<file path="config.mk">
export PLATFORM = asap7
export DESIGN_NAME = brch_ckpt_fifo
export DESIGN_NICKNAME = d
export VERILOG_FILES = /design/src/rtl/brch_ckpt_fifo.sv
export SDC_FILE = /design/constraint.sdc
export NUM_CORES = 1
export LEC_CHECK = 0
export ABC_AREA = 0
export BUFFER_PORTS_ARGS = -buffer_cell BUFx3_ASAP7_75t_R
export CAP_MARGIN = 20
export CORE_ASPECT_RATIO = 0.75
export CORE_UTILIZATION = 45
export CORNER = WC
export DETAILED_ROUTE_END_ITERATION = 8
export HOLD_SLACK_MARGIN = 3.0
export PLACE_DENSITY = 0.73
export SLEW_MARGIN = 40
export SYNTH_ARGS = -nofsm -noshare
export SYNTH_HDL_FRONTEND = slang
export SYNTH_SLANG_ARGS = --single-unit
</file>
<file path="constraint.sdc">
# times in ps, capacitances in fF
create_clock -name clk -period 700 [get_ports clk]
set_input_delay 70 -clock clk [delete_from_list [all_inputs] [get_ports clk]]
set_output_delay 70 -clock clk [all_outputs]
set_load 1 [all_outputs]
</file>
<file path="src/rtl/brch_ckpt_fifo.sv">
// Branch checkpoint FIFO: one {AL index, free-list pos} entry per in-flight branch, program order.
// Latency: insert visible to commit/mispredict search next cycle; rcvr_* and ckpt_err registered, 1 cycle.
// Backpressure: brch_stall (combinational) rejects a whole dispatch group that exceeds free entries.
module brch_ckpt_fifo #(
    parameter int DEPTH = 2,
    parameter int PTR_W = 1,
    parameter int IDX_W = 6,
    parameter int POS_W = 7
) (
    input  logic                 clk,
    input  logic                 rst_n,
    input  logic                 dispatch_en,
    input  logic [3:0]           brch_vld,
    input  logic [IDX_W-1:0]     nxt_indx,
    input  logic [4*POS_W-1:0]   alloc_pos,
    input  logic                 cmt_brch,
    input  logic [IDX_W-1:0]     cmt_brch_indx,
    input  logic                 mis_pred,
    input  logic [IDX_W-1:0]     brch_mis_indx,
    output logic [1:0]           brnc_count,
    output logic                 brch_stall,
    output logic [PTR_W-1:0]     head,
    output logic [PTR_W-1:0]     tail,
    output logic [PTR_W:0]       occ,
    output logic                 rcvr_vld,
    output logic [POS_W-1:0]     rcvr_pos,
    output logic [IDX_W-1:0]     rcvr_indx,
    output logic                 ckpt_err
);
    localparam int OW = PTR_W + 1;
    localparam int CW = (OW > 3) ? OW : 3;

    typedef struct packed {
        logic [IDX_W-1:0] indx;
        logic [POS_W-1:0] pos;
    } entry_t;

    entry_t ent [DEPTH];

    logic [CW-1:0]    grp_cnt;
    logic [CW-1:0]    free_cnt;
    logic             do_ins;
    logic             cmt_hit;
    logic             mis_hit;
    logic [PTR_W-1:0] mis_off;
    logic [PTR_W-1:0] mis_slot;
    logic [PTR_W-1:0] head_nxt;
    logic [PTR_W-1:0] tail_nxt;
    logic [OW-1:0]    occ_nxt;
    logic [DEPTH-1:0] wr_en;
    entry_t           wr_dat [DEPTH];

    // Full group count is kept internally so a 4-branch group still stalls correctly.
    always_comb begin
        grp_cnt = '0;
        for (int i = 0; i < 4; i++) begin
            grp_cnt = grp_cnt + CW'(brch_vld[i]);
        end
        if (!dispatch_en) begin
            grp_cnt = '0;
        end
    end

    assign brnc_count = grp_cnt[1:0];
    assign free_cnt   = CW'(DEPTH) - CW'(occ);
    assign brch_stall = dispatch_en & (grp_cnt > free_cnt);
    assign do_ins     = dispatch_en & ~brch_stall & ~mis_pred;

    always_comb begin
        logic [CW-1:0]    rank;
        logic [PTR_W-1:0] slot;
        rank  = '0;
        slot  = '0;
        wr_en = '0;
        for (int d = 0; d < DEPTH; d++) begin
            wr_dat[d] = '0;
        end
        for (int i = 0; i < 4; i++) begin
            if (brch_vld[i]) begin
                slot = tail + PTR_W'(rank);
                if (do_ins && (rank < CW'(DEPTH))) begin
                    wr_en[slot]       = 1'b1;
                    wr_dat[slot].indx = nxt_indx + IDX_W'(i);
                    wr_dat[slot].pos  = alloc_pos[i*POS_W +: POS_W];
                end
                rank = rank + CW'(1);
            end
        end
    end

    assign cmt_hit = cmt_brch & (occ != '0) & (ent[head].indx == cmt_brch_indx);

    // Scan youngest to oldest so the oldest matching entry is the one kept.
    always_comb begin
        logic [PTR_W-1:0] sl;
        sl       = '0;
        mis_hit  = 1'b0;
        mis_off  = '0;
        mis_slot = '0;
        for (int j = DEPTH - 1; j >= 0; j--) begin
            sl = head + PTR_W'(j);
            if ((OW'(j) < occ) && (ent[sl].indx == brch_mis_indx)) begin
                mis_hit  = 1'b1;
                mis_off  = PTR_W'(j);
                mis_slot = sl;
            end
        end
    end

    // Truncation length is measured from the post-commit head, so a same-cycle pop shortens it by one.
    always_comb begin
        head_nxt = head + PTR_W'(cmt_hit);
        tail_nxt = tail;
        occ_nxt  = occ;
        if (mis_pred && mis_hit) begin
            tail_nxt = mis_slot + PTR_W'(1);
            occ_nxt  = cmt_hit ? OW'(mis_off) : OW'(mis_off) + OW'(1);
        end else begin
            if (do_ins) begin
                tail_nxt = tail + PTR_W'(grp_cnt);
            end
            occ_nxt = occ - OW'(cmt_hit) + (do_ins ? OW'(grp_cnt) : OW'(0));
        end
    end

    always_ff @(posedge clk) begin
        if (!rst_n) begin
            head      <= '0;
            tail      <= '0;
            occ       <= '0;
            rcvr_vld  <= 1'b0;
            rcvr_pos  <= '0;
            rcvr_indx <= '0;
            ckpt_err  <= 1'b0;
            for (int d = 0; d < DEPTH; d++) begin
                ent[d] <= '0;
            end
        end else begin
            head     <= head_nxt;
            tail     <= tail_nxt;
            occ      <= occ_nxt;
            rcvr_vld <= mis_pred & mis_hit;
            ckpt_err <= (cmt_brch & ~cmt_hit) | (mis_pred & ~mis_hit);
            if (mis_pred && mis_hit) begin
                rcvr_pos  <= ent[mis_slot].pos;
                rcvr_indx <= ent[mis_slot].indx;
            end
            for (int d = 0; d < DEPTH; d++) begin
                if (wr_en[d]) begin
                    ent[d] <= wr_dat[d];
                end
            end
        end
    end
endmodule

</file>
* After elaboration in Yosys (flattened, before gate mapping)
Memory sizes are Yosys's and may differ from the RTL's. A register that Yosys moved wholly into a read port is not among the register bits.
Index checks and enable logic that the tools add are counted.
** Cells by class
- $add $sub $neg :: 19
- Order comparisons :: 22
- Equal/unequal tests :: 3
- Muxes and demuxes :: 71
- Bitwise logic cells :: 23
- Reduce and logical (&&, ||, !) cells :: 17
** Operator list (number)
- $mux 26 :: 8
- $bwmux 26 :: 7
- $demux 13 s1 :: 8
- $mux 13 :: 6
- $mux 7 :: 4
- $and 26x26->26 :: 1
- $mux 2 :: 11
- $mux 1 :: 20
- $eq 6x6->1 :: 3
- $logic_and 1x1->1 :: 14
- $add 6x2->6 const B :: 2
- $lt 3x2->1 const B :: 3
- $mux 3 :: 3
- $and 1x1->1 :: 8
- $ge 2x2->1 const B :: 4
- $lt 1x2->1 const B :: 4
- $lt 2x1->1 const B :: 4
- $not 1->2 :: 4
- $add 3x1->3 const B :: 2
- $add 6x1->6 const B :: 1
- $or 2x2->2 :: 3
- $add 1x1->1 :: 5
- $demux 1 s1 :: 4
- $ge 1x1->1 const B :: 4
- other kinds (14) :: 22
** Word-level totals
- Register bits :: 6
- Bits in writable memories :: 26
- Input bits :: 55
- Word-level logic and storage cells :: 161
- Memories :: 1
** Memories
- ent :: depth 2, width 13, read ports 3, clocked after Yosys merged registers in 2, wr ports 2, RTL line 38 : entry_t ent [DEPTH];

* Logic depth before layout (Yosys ltp)
Gate-level depths: netlist of the first run.
- Depth in word-level cells :: 24
- Gate-level depth with buffers :: 12
- Depth with buffers taken out :: 9

* Worst setup path after synthesis of the first run
OpenSTA, ideal clock, no wires.
- Path type :: in2reg
- Start point :: input port brch_vld[0]
- End point :: memory ent[1][12] (netlist bit)
- Data arrival time :: 626.1 ps
- Data required time :: 672.7 ps
- Path slack :: 46.6 ps
- Cell stages on the path :: 11
- Buffers on the path :: 2
- Cell sequence :: FAx1 -> XNOR2x1 -> AND4x1 -> AOI21x1 -> AND3x1 -> BUFx6f -> AO21x1 -> AOI21x1 -> AND2x4 -> AO32x1 -> BUFx3
** RTL lines
- start: declaration :: RTL line 13 : input logic [3:0] brch_vld,
- end: declaration :: RTL line 38

==> metrics.yaml, run 1 <==
place:
  globalplace.congestion: 0.558
  dp_slack_ps: -6.40
  hpwl_mm: 1.05
  port_buffers: 76
  postPlaceCellArea_sq_um: 63.9
clock_tree:
  htreeDepth: 2
  numCtsBuffers: 5
  clk_pin_slew_ps: 39
  cts_root_buffer: "BUFx4"
  cts_buffer_depth: 2
  cts_setup_buffers: 0
  clk_latency_ps: 83
  cts_hold_buf: 0
  cts_tree: "built"
  postCtsResizedCells: 0
  clock_sinks: 46
timing:
  worstMarginPinSlew_ps: 166
  timing.final.crit_share_pct: 93.2
  finalHoldViolCount: 0
  setup_viol: 0
  rsz0062_at_grt: "no"
  slew_headroom_pct: 48.0
  maxSlewViolCount: 0
  skew_ps: 5.11
  setup_slack_ps: 47.8
  clock.fmax_ghz: 1.53
  fin_crit_ps: 652
  timing.hold.ws_ps: 38.9
critical_path:
  r2r_cells: 9
  crit_family: "simple AND/OR/NAND/NOR gates"
  slowest_delay_ps: 141
  worst_setup_path_end_kind: "flop"
  crit_buf_inv: 4
  cp.arrival_ps: 730
  worst_setup_path_start_kind: "primary input"
  rr_endpoint: "rcvr_pos[0]$_SDFFE_PN0P_"
  crit_fanout: 22
  crit_chain: "BUFx3, FAx1, BUFx2, BUFx2, XNOR2x1, AND4x1, AOI21x1, AND3x1, BUFx6f, AOI21x1, OR3x1, OA211x2"
  slowest_stage: "FAx1"
  critPathRequiredTime_ps: 778
  path_class: "in -> reg"
  rrSetupSlack_ps: 85
global_routing:
  grt_pass1_vias: 4309
  gr-usage-m3_pct: 15.9
  grtUsageTotal_pct: 8.70
  use_m4_pct: 1.87
  busiest_layer: "M2"
  grt_pass1_wl_mm: 2.06
  grt_max_degree: 29
  use_m2_pct: 22.1
  grt_overflow: 0
routing:
  drtIter0Drc: 191
  routedWlPerCell_um: 2.15
  vias: 4846
  drt_first_pass_iters: 4
  ant_nets: 0
  routed_wl_mm: 1.32
  drc: 0
  viasPerCell: 7.91
pwr:
  ir_worst_vdd_mv: 0.885
  power_density_mw_per_mm2: 2630
  power_mw: 0.172
  p_leak_nw: 868
synthesis:
  synth-seq-area-share_pct: 22.8
  ys_warn_count: 1
  synth.distinct_cells: 39
  synth_simple_gate_area_share_pct: 24.1
  synthAdderAreaFrac_pct: 0.919
  synth_area_sq_um: 58.7
  synth-async-reset-ratio_pct: 0
  ys.flop_type: "DFFHQNx1"
  synth_compound_area_share_pct: 31.8
  yosys.area_share.xor_xnor_pct: 8.22
  ys_ff_latch: 46
  synth_comb_area_leader: "compound AO/OA/AOI/OAI gates"
  synthCells: 500
  syn-num-nets: 557
  avgSynthCellArea_sq_um: 0.117
floorplan:
  core_sq_um: 128
  die_area_sq_um: 181
  die_h_um: 11.9
  die_w_um: 15.2
  pin_count: 77
  rows: 36
  start_util_pct: 46.0
finish:
  drive_gt1_share_pct: 40.9
  multiInputGateArea_sq_um: 38.2
  final_common_cell: "BUFx3"
  area_growth_pct: 11.3
  fill_cells: 648
  antenna_cells: 0
  layout_common_cells: "BUFx3 (78), AO21x1 (54), INVx1 (46), DFFHQNx1 (46), AO32x1 (40)"
  seqCellArea_sq_um: 13.4
  finalNetCount: 598
  design_area_sq_um: 65.3
worst_hold_path:
  hold_path_end: "ckpt_err$_SDFF_PN0_"
  holdCritStartpoint: "cmt_brch"
  hold_path_depth: 3
  hp-class: "in -> reg"
status:
  status: "finished, final reports clean"
job:
  maxCapViolCount: 0
power breakdown:
group	leakage, nW	total (mW)	internal (mW)	switching [mW]
registers	119	0.0696	0.0657	0.00382
logic	729	0.0607	0.0326	0.0273
clock network	19.1	0.0416	0.0224	0.0192
total	868	0.172	0.121	0.0503
routing by layer:
| layer | up-vias | wire (um) | share of wire, % |
|---|---|---|---|
| M7 | - | 0 | 0 |
| M6 | 0 | 0 | 0 |
| M5 | 0 | 65 | 4.9 |
| M4 | 63 | 155 | 12 |
| M3 | 416 | 563 | 43 |
| M2 | 2507 | 530 | 40 |
| M1 | 1860 | - | - |
flip-flops by register name, summed over array words and instances (netlist names), named ones only:
signal and count:
tail 1, ent 26, rcvr_vld 1, rcvr_indx 6, ckpt_err 1, head 1, rcvr_pos 7, occ 2
area by class of cell:
cell class,instances,share of cell area [%]
Inverter,48,3.28
Sequential cell,46,20.5
Timing Repair Buffer,96,13.0
Tap cell,72,3.21
Clock buffer,7,1.56
Multi-Input combinational cell,344,58.4
through the flow:
stage | cells | setup TNS (ps) | util, %
floorplan | 500 | 0 | -
global route | 613 | 0 | 51.2
detailed placement | 602 | -10.7 | 50.1
global placement | 602 | 0 | 50.1
CTS | 609 | 0 | 50.9
finish | 613 | 0 | 51.2
worst register-to-register path, stage by stage (launching register included):
cell and delay, ps:
DFFHQNx1 110, INVx1 52, AO21x1 55, XOR2x2 56, AND4x1 53, NAND2x1 32, NAND3x1 91, BUFx6f 73
AO21x1 39, AO32x1 35
logic make-up (layout without fill, tap and decap cells):
logic type,after synthesis,in the layout
buffers and inverters,110,151
DFF,46,46
xor gates and xnor gates,30,30
and+or+nand+nor,143,143
AOI/OAI and AO/OA,168,168
adders and majority gates,3,3
Yosys cell counts, drive strengths merged, types with 2 or more instances:
cell / instances / share of area [%]
AND2: 31 / 4.7
AND3: 27 / 4.0
AND4: 10 / 1.7
AO21: 54 / 8.0
AO22: 5 / 1.1
AO221: 13 / 3.2
AO222: 6 / 1.8
AO32: 40 / 7.9
AOI21: 6 / 1.2
BUF: 62 / 8.5
DFFHQN: 46 / 23
FA: 2 / 0.70
INV: 48 / 3.7
NAND2: 26 / 3.9
NAND3: 17 / 4.6
NOR2: 10 / 1.6
OA21: 21 / 3.7
OA211: 13 / 2.6
OAI21: 6 / 1.2
OR2: 12 / 1.8
OR3: 6 / 0.89
OR4: 2 / 0.35
XNOR2: 8 / 2.2
XOR2: 22 / 6.0
how the worst max path moves through the flow:
stage / startpoint / end / slack, ps / depth (start not counted)
finish: brch_vld[1] / ent[0][9]$_SDFFCE_PN0P_ / 48 / 12
global route: brch_vld[1] / ent[0][9]$_SDFFCE_PN0P_ / 24 / 12
CTS: brch_vld[1] / ent[0][9]$_SDFFCE_PN0P_ / 82 / 10
detailed placement: brch_vld[1] / ent[0][9]$_SDFFCE_PN0P_ / -6 / 10
global placement: brch_vld[1] / ent[0][9]$_SDFFCE_PN0P_ / 12 / 10
floorplan: brch_vld[0] / ent[1][12]$_SDFFCE_PN0P_ / 47 / 11
Note: power is estimated with default switching activity, not from simulation.
==> inputs of run 2 (changes only) <==
--- a/config.mk
+++ b/config.mk
@@ -14,6 +14,7 @@
 export DETAILED_ROUTE_END_ITERATION = 8
 export HOLD_SLACK_MARGIN = 3.0
 export PLACE_DENSITY = 0.73
+export RECOVER_POWER = 100
 export SLEW_MARGIN = 40
 export SYNTH_ARGS = -nofsm -noshare
 export SYNTH_HDL_FRONTEND = slang
==> metrics.yaml, run 2 (same netlist as run 1, synthesis figures left out) <==
status:
  status: "finished, final reports clean"  # unchanged
clock_tree:
  cts_root_buffer: "BUFx4"  # unchanged
  cts_setup_buffers: 0  # unchanged
  clock_sinks: 46  # unchanged
  numCtsBuffers: 5  # unchanged
  clk_latency_ps: 83  # about the same
  cts_tree: "built"  # unchanged
  cts_hold_buf: 0  # unchanged
  htreeDepth: 2  # unchanged
  postCtsResizedCells: 0  # unchanged
  cts_buffer_depth: 2  # unchanged
  clk_pin_slew_ps: 39  # about the same
timing:
  timing.final.crit_share_pct: 94.9  # was 93.2%
  finalHoldViolCount: 0  # unchanged
  clock.fmax_ghz: 1.51  # was 1.53 GHz
  skew_ps: 5.10  # was 5.11 ps
  rsz0062_at_grt: "no"  # unchanged
  worstMarginPinSlew_ps: 161  # was 166 ps
  setup_viol: 0  # unchanged
  slew_headroom_pct: 49.8  # was 48.0%
  maxSlewViolCount: 0  # unchanged
  fin_crit_ps: 664  # was 652 ps
floorplan:
  die_area_sq_um: 181  # unchanged
  die_h_um: 11.9  # unchanged
  start_util_pct: 46.0  # unchanged
  core_sq_um: 128  # unchanged
  die_w_um: 15.2  # unchanged
  pin_count: 77  # unchanged
  rows: 36  # unchanged
pwr:
  power_density_mw_per_mm2: 2640  # was 2630 mW/mm^2
  power_mw: 0.172  # about the same
  p_leak_nw: 841  # was 868 nW
  ir_worst_vdd_mv: 0.885  # about the same
finish:
  layout_common_cells: "BUFx3 (57), AO21x1 (54), INVx1 (48), DFFHQNx1 (46), AO32x1 (40)"  # was BUFx3 (78), AO21x1 (54), INVx1 (46), DFFHQNx1 (46), AO32x1 (40)
  antenna_cells: 0  # unchanged
  final_common_cell: "BUFx3"  # unchanged
  final_util_pct: 50.9  # was 51.2%
  largestRegisters: "ent (26), rcvr_pos (7), rcvr_indx (6)"  # unchanged
  stdcell_count: 613  # unchanged
  drive_gt1_share_pct: 40.5  # was 40.9%
  largest_reg_flops: 26  # unchanged
  regMostFlops: "ent"  # unchanged
  area_growth_pct: 10.6  # was 11.3%
  finalNetCount: 598  # unchanged
routing:
  drt_first_pass_iters: 5  # was 4
  drc: 0  # unchanged
  drtIter0Drc: 186  # was 191
  ant_nets: 0  # unchanged
  viasPerCell: 7.89  # was 7.91
  routed_wl_mm: 1.32  # unchanged
  routedWlPerCell_um: 2.15  # unchanged
  vias: 4839  # was 4846
critical_path:
  r2r_cells: 9  # unchanged
  worst_setup_path_end_kind: "flop"  # unchanged
  cp.arrival_ps: 727  # was 730 ps
  critPathRequiredTime_ps: 763  # was 778 ps
  worst_setup_path_start_kind: "flop"  # was primary input
  rr_endpoint: "rcvr_pos[0]$_SDFFE_PN0P_"  # unchanged
  path_class: "reg -> reg"  # was in -> reg
  rrSetupSlack_ps: 36  # was 85 ps
  crit_fanout: 18  # was 22
worst_hold_path:
  hold_path_depth: 3  # unchanged
  hp-class: "in -> reg"  # unchanged
  holdCritStartpoint: "cmt_brch"  # unchanged
  hold_path_end: "ckpt_err$_SDFF_PN0_"  # unchanged
place:
  hpwl_mm: 1.05  # unchanged
  globalplace.congestion: 0.558  # unchanged
  placedCellCount: 602  # unchanged
  port_buffers: 76  # unchanged
global_routing:
  grt_pass1_wl_mm: 2.06  # unchanged
  grt_overflow: 0  # unchanged
  grtUsageTotal_pct: 8.70  # unchanged
  grt_pass1_vias: 4309  # unchanged
  grt_max_degree: 29  # unchanged
job:
  maxCapViolCount: 0  # unchanged
-- run 2: report_power, final --
| group | total, mW | internal [mW] | switching, mW |
|---|---|---|---|
| Clock | 0.0417 | 0.0224 | 0.0192 |
| Sequential | 0.0696 | 0.0657 | 0.00381 |
| Combinational | 0.0603 | 0.0323 | 0.0273 |
-- run 2: stage by stage --
stage                     setup WS, ps  hold slack, ps  TNS, ps  cell area, sq um
after detailed placement         -6.40            95.1    -10.7              63.9
after global routing              12.5            39.0        0              64.9
final                             35.8            38.7        0              64.9
after global placement            12.0            94.8        0              63.9
after floorplan                   46.6            96.1        0              58.7
after CTS                         81.9            39.9        0              64.9
-- run 2: layout make-up --
class	count	area, sq um
Clock buffer	7	1.02
Fill cell	658	62.6
Inverter	48	2.10
Multi-Input combinational cell	344	38.2
Sequential cell	46	13.4
Tap cell	72	2.10
Timing Repair Buffer	96	8.12
-- run 2: how the worst max path moves through the flow --
stage                start                  endpoint  slack (ps)  cells past startpoint
3_5_place_dp   brch_vld[1]   ent[0][9]$_SDFFCE_PN0P_          -6                     10
4_1_cts        brch_vld[1]   ent[0][9]$_SDFFCE_PN0P_          82                     10
3_3_place_gp   brch_vld[1]   ent[0][9]$_SDFFCE_PN0P_          12                     10
2_1_floorplan  brch_vld[0]  ent[1][12]$_SDFFCE_PN0P_          47                     11
6_report              flop  rcvr_pos[0]$_SDFFE_PN0P_          36                      9
5_1_grt               flop  rcvr_pos[2]$_SDFFE_PN0P_          13                      9
-- run 2: worst max-delay path: stages, from the launching register on --
cell	delay, ps
DFFHQNx1	111
INVx1	52
AO21x1	56
XOR2x2	56
AND4x1	54
NAND2x1	33
NAND3x1	86
BUFx2	109
AO21x1	49
AO32x1	36
-- run 2: per-layer routing --
layer / vias up / share of wire, % / track usage, % / wire [um]
M4: 55 / 11 / 1.87 / 151
M7: - / 0 / 0 / 0
M6: 0 / 0 / 0 / 0
M3: 401 / 43 / 15.9 / 570
M1: 1860 / - / - / -
M5: 0 / 4.4 / 2.69 / 58
M2: 2523 / 41 / 22.1 / 535
==> inputs of run 3 (changes only) <==
--- a/config.mk
+++ b/config.mk
@@ -5,7 +5,7 @@
 export SDC_FILE = /design/constraint.sdc
 export NUM_CORES = 1
 export LEC_CHECK = 0
-export ABC_AREA = 0
+export ABC_AREA = 1
 export BUFFER_PORTS_ARGS = -buffer_cell BUFx3_ASAP7_75t_R
 export CAP_MARGIN = 20
 export CORE_ASPECT_RATIO = 0.75
@@ -13,7 +13,7 @@
 export CORNER = WC
 export DETAILED_ROUTE_END_ITERATION = 8
 export HOLD_SLACK_MARGIN = 3.0
-export PLACE_DENSITY = 0.73
+export PLACE_DENSITY = 0.72
 export RECOVER_POWER = 100
 export SLEW_MARGIN = 40
 export SYNTH_ARGS = -nofsm -noshare
==> metrics.yaml, run 3 <==
pwr:
  power_density_mw_per_mm2: 2180  # was 2640 mW/mm^2
  pwr-share-clk_pct: 23.8  # was 24.3%
  pwr-share-seq_pct: 41.8  # was 40.6%
  combinationalPowerShare_pct: 34.5  # was 35.1%
  p_sw_share_pct: 32.8  # was 29.3%
  power.internal_mw: 0.103  # was 0.120 mW
  p_switching_mw: 0.0506  # was 0.0503 mW
  p_leak_nw: 889  # was 841 nW
  power_mw: 0.154  # was 0.172 mW
  ir_worst_vdd_mv: 0.798  # was 0.885 mV
finish:
  design_area_sq_um: 70.8  # was 64.9 sq um
  layout_common_cells: "INVx1 (80), NAND2x1 (75), BUFx3 (62), OAI21x1 (50), NOR2x1 (50)"  # was BUFx3 (57), AO21x1 (54), INVx1 (48), DFFHQNx1 (46), AO32x1 (40)
  final_common_cell: "INVx1"  # was BUFx3
  regMostFlops: "ent"  # unchanged
  largestRegisters: "ent (26), rcvr_pos (7), rcvr_indx (6)"  # unchanged
  largest_reg_flops: 26  # unchanged
  finalNetCount: 683  # was 598
  antenna_cells: 0  # unchanged
  drive_gt1_share_pct: 28.4  # was 40.5%
  area_growth_pct: 14.2  # was 10.6%
floorplan:
  core_sq_um: 135  # was 128 sq um
  die_h_um: 12.2  # was 11.9 um
  die_w_um: 15.6  # was 15.2 um
  pin_count: 77  # unchanged
  rows: 37  # was 36
  die_area_sq_um: 189  # was 181 sq um
  start_util_pct: 46.0  # about the same
synthesis:
  ys.flop_type: "DFFHQNx1"  # unchanged
  ys_ff_latch: 46  # unchanged
  synth_area_sq_um: 62.0  # was 58.7 sq um
  yosys-top-cells-count: "INVx1 (78), NAND2x1 (75), NOR2x1 (50), OAI21x1 (50)"  # was AO21x1 (54), DFFHQNx1 (46), INVx1 (46)
  ys_top_cells_by_area: "DFFHQNx1 (22%), NAND2x1 (11%), OAI21x1 (9.4%)"  # was DFFHQNx1 (23%), AO21x1 (8.0%), AO32x1 (7.9%)
  synth.most_common_cell: "INVx1"  # was AO21x1
  synth-async-reset-ratio_pct: 0  # unchanged
  synth-seq-area-share_pct: 21.6  # was 22.8%
  ys_warn_count: 1  # unchanged
  yosysTopAreaCellShare_pct: 21.6  # was 22.8%
  avgSynthCellArea_sq_um: 0.113  # was 0.117 sq um
  syn-num-nets: 604  # was 557
  synthCells: 547  # was 500
  synth.distinct_cells: 34  # was 39
  yosysTopAreaCell: "DFFHQNx1"  # unchanged
place:
  hpwl_mm: 1.09  # was 1.05 mm
  postPlaceCellArea_sq_um: 70.0  # was 63.9 sq um
  dp_slack_ps: -65.6  # was -6.40 ps
  globalplace.congestion: 0.570  # was 0.558
  port_buffers: 76  # unchanged
routing:
  m3_length_um: 535  # was 570 um
  drtIter0Drc: 62  # was 186
  wl_m2_um: 593  # was 535 um
  drc: 0  # unchanged
  routed_wl_mm: 1.29  # was 1.32 mm
  wl_m4_um: 126  # was 151 um
  ant_nets: 0  # unchanged
  vias: 4654  # was 4839
  drt_first_pass_iters: 3  # was 5
  viasPerCell: 6.64  # was 7.89
  routedWlPerCell_um: 1.84  # was 2.15 um
timing:
  rsz0062_at_grt: "no"  # unchanged
  setup_slack_ps: 50.8  # was 35.8 ps
  maxSlewViolCount: 0  # unchanged
  worstMarginPinSlew_ps: 172  # was 161 ps
  slew_headroom_pct: 46.1  # was 49.8%
  fin_crit_ps: 649  # was 664 ps
  timing.final.crit_share_pct: 92.7  # was 94.9%
  clock.fmax_ghz: 1.54  # was 1.51 GHz
  skew_ps: 5.15  # was 5.10 ps
  finalHoldViolCount: 0  # unchanged
  setup_viol: 0  # unchanged
clock_tree:
  htreeDepth: 2  # unchanged
  clk_latency_ps: 82  # was 83 ps
  clock_sinks: 46  # unchanged
  cts_tree: "built"  # unchanged
  cts_root_buffer: "BUFx4"  # unchanged
  numCtsBuffers: 5  # unchanged
  postCtsResizedCells: 0  # unchanged
  cts_buffer_depth: 2  # unchanged
  clk_pin_slew_ps: 41  # was 39 ps
  cts_hold_buf: 0  # unchanged
  cts_setup_buffers: 0  # unchanged
global_routing:
  grt_pass1_vias: 4359  # was 4309
  grtUsageTotal_pct: 8.40  # was 8.70%
  grt_pass1_wl_mm: 2.12  # was 2.06 mm
  grt_overflow: 0  # unchanged
  grt_max_degree: 27  # was 29
critical_path:
  slowest_delay_ps: 89  # was 111 ps
  worst_setup_path_end_kind: "flop"  # unchanged
  crit_family: "simple AND/OR/NAND/NOR gates"  # unchanged
  worst_setup_path_start_kind: "primary input"  # was flop
  path_class: "in -> reg"  # was reg -> reg
  crit_buf_inv: 3  # was 2
  crit_fanout: 13  # was 18
  path_common_cell: "NAND2x1"  # was AO21x1
  slowest_stage: "NAND3x1"  # was DFFHQNx1
  crit_chain: "BUFx2, FAx1, BUFx2, INVx1, NAND2x1, AND3x1, OAI21x1, NAND2x1, AOI21x1, NAND3x1, NOR2x2, NOR2x2, AND2x4, NAND2x1, NAND2x1"  # was INVx1, AO21x1, XOR2x2, AND4x1, NAND2x1, NAND3x1, BUFx2, AO21x1, AO32x1
  rrSetupSlack_ps: 51  # was 36 ps
  cp.arrival_ps: 709  # was 727 ps
  critPathRequiredTime_ps: 760  # was 763 ps
job:
  maxCapViolCount: 0  # unchanged
worst_hold_path:
  hp-class: "in -> reg"  # unchanged
status:
  status: "finished, final reports clean"  # unchanged
[run 3: cell types whose count changed after synthesis, moves of 14 or more]
cell,before,now
AND2x2,30,15
AND3x1,27,4
AO32x1,40,0
AOI21x1,6,46
AOI22x1,0,21
BUFx2,40,15
BUFx3,19,3
INVx1,46,78
NAND2x1,26,75
NAND3x1,17,3
NOR2x1,9,50
OAI21x1,6,50
[run 3: final timing paths]
check                                             start                         to  cells past startpoint
worst max-delay path                        brch_vld[1]    ent[0][9]$_SDFFCE_PN0P_                     15
worst max register to register          head$_SDFF_PN0_  rcvr_indx[2]$_SDFFE_PN0P_                     12
worst min register to register  ent[1][9]$_SDFFCE_PN0P_    ent[1][9]$_SDFFCE_PN0P_                      1
worst min-delay path                      alloc_pos[26]    ent[0][5]$_SDFFCE_PN0P_                      3
[run 3: metrics by stage]
step	cells	setup TNS, ps	util [%]	hold WS (ps)
after floorplan	547	0	-	74.4
after global placement	685	-397	51.6	87.3
after detailed placement	690	-929	51.9	88.3
after CTS	698	0	52.6	16.7
after global routing	701	0	52.5	15.3
final	701	0	52.5	17.6
[run 3: layout make-up]
| cell class | count | area, sq um |
|---|---|---|
| clock buffers | 7 | 0.787 |
| clock inverters | 1 | 0.102 |
| fillers | 741 | 64.0 |
| inverters | 86 | 3.89 |
| multi-input cells | 392 | 42.5 |
| flip-flops and latches | 46 | 13.4 |
| well taps | 74 | 2.16 |
| repair buffers | 95 | 7.98 |
[run 3: power groups by stage]
stage / clock network, mW / logic [mW] / registers [mW]
final: 0.0366 / 0.0531 / 0.0644
after CTS: 0.0374 / 0.0534 / 0.0644
after floorplan: 0 / 0.0409 / 0.0669
after detailed placement: 0 / 0.0533 / 0.0671
after global placement: 0 / 0.0521 / 0.0671
after global routing: 0.0391 / 0.0557 / 0.0644
[run 3: cell families after synthesis]
logic type / after synthesis / synth area share, %
and+or+nand+nor: 176 / 26.7
xor gates and xnor gates: 30 / 7.76
AOI/OAI and AO/OA: 184 / 33.6
DFF: 46 / 21.6
buffers and inverters: 109 / 9.64
adders and majority gates: 2 / 0.658
[run 3: layer usage]
layer / track usage [%] / part of all wire [%]
M7: 0 / 0
M6: 0 / 0
M5: 1.88 / 2.6
M4: 1.89 / 9.8
M3: 14.5 / 42
M2: 22.9 / 46
[run 3: worst register-to-register path, stage delays in order (launching register included)]
cell	delay [ps]
DFFHQNx1	154
INVx1	83
AO21x1	54
XOR2x2	41
AND3x1	25
NAND2x1	31
INVx1	22
NAND2x1	43
AOI21x1	28
INVx1	21
BUFx2	72
NAND2x1	35
AOI21x1	21
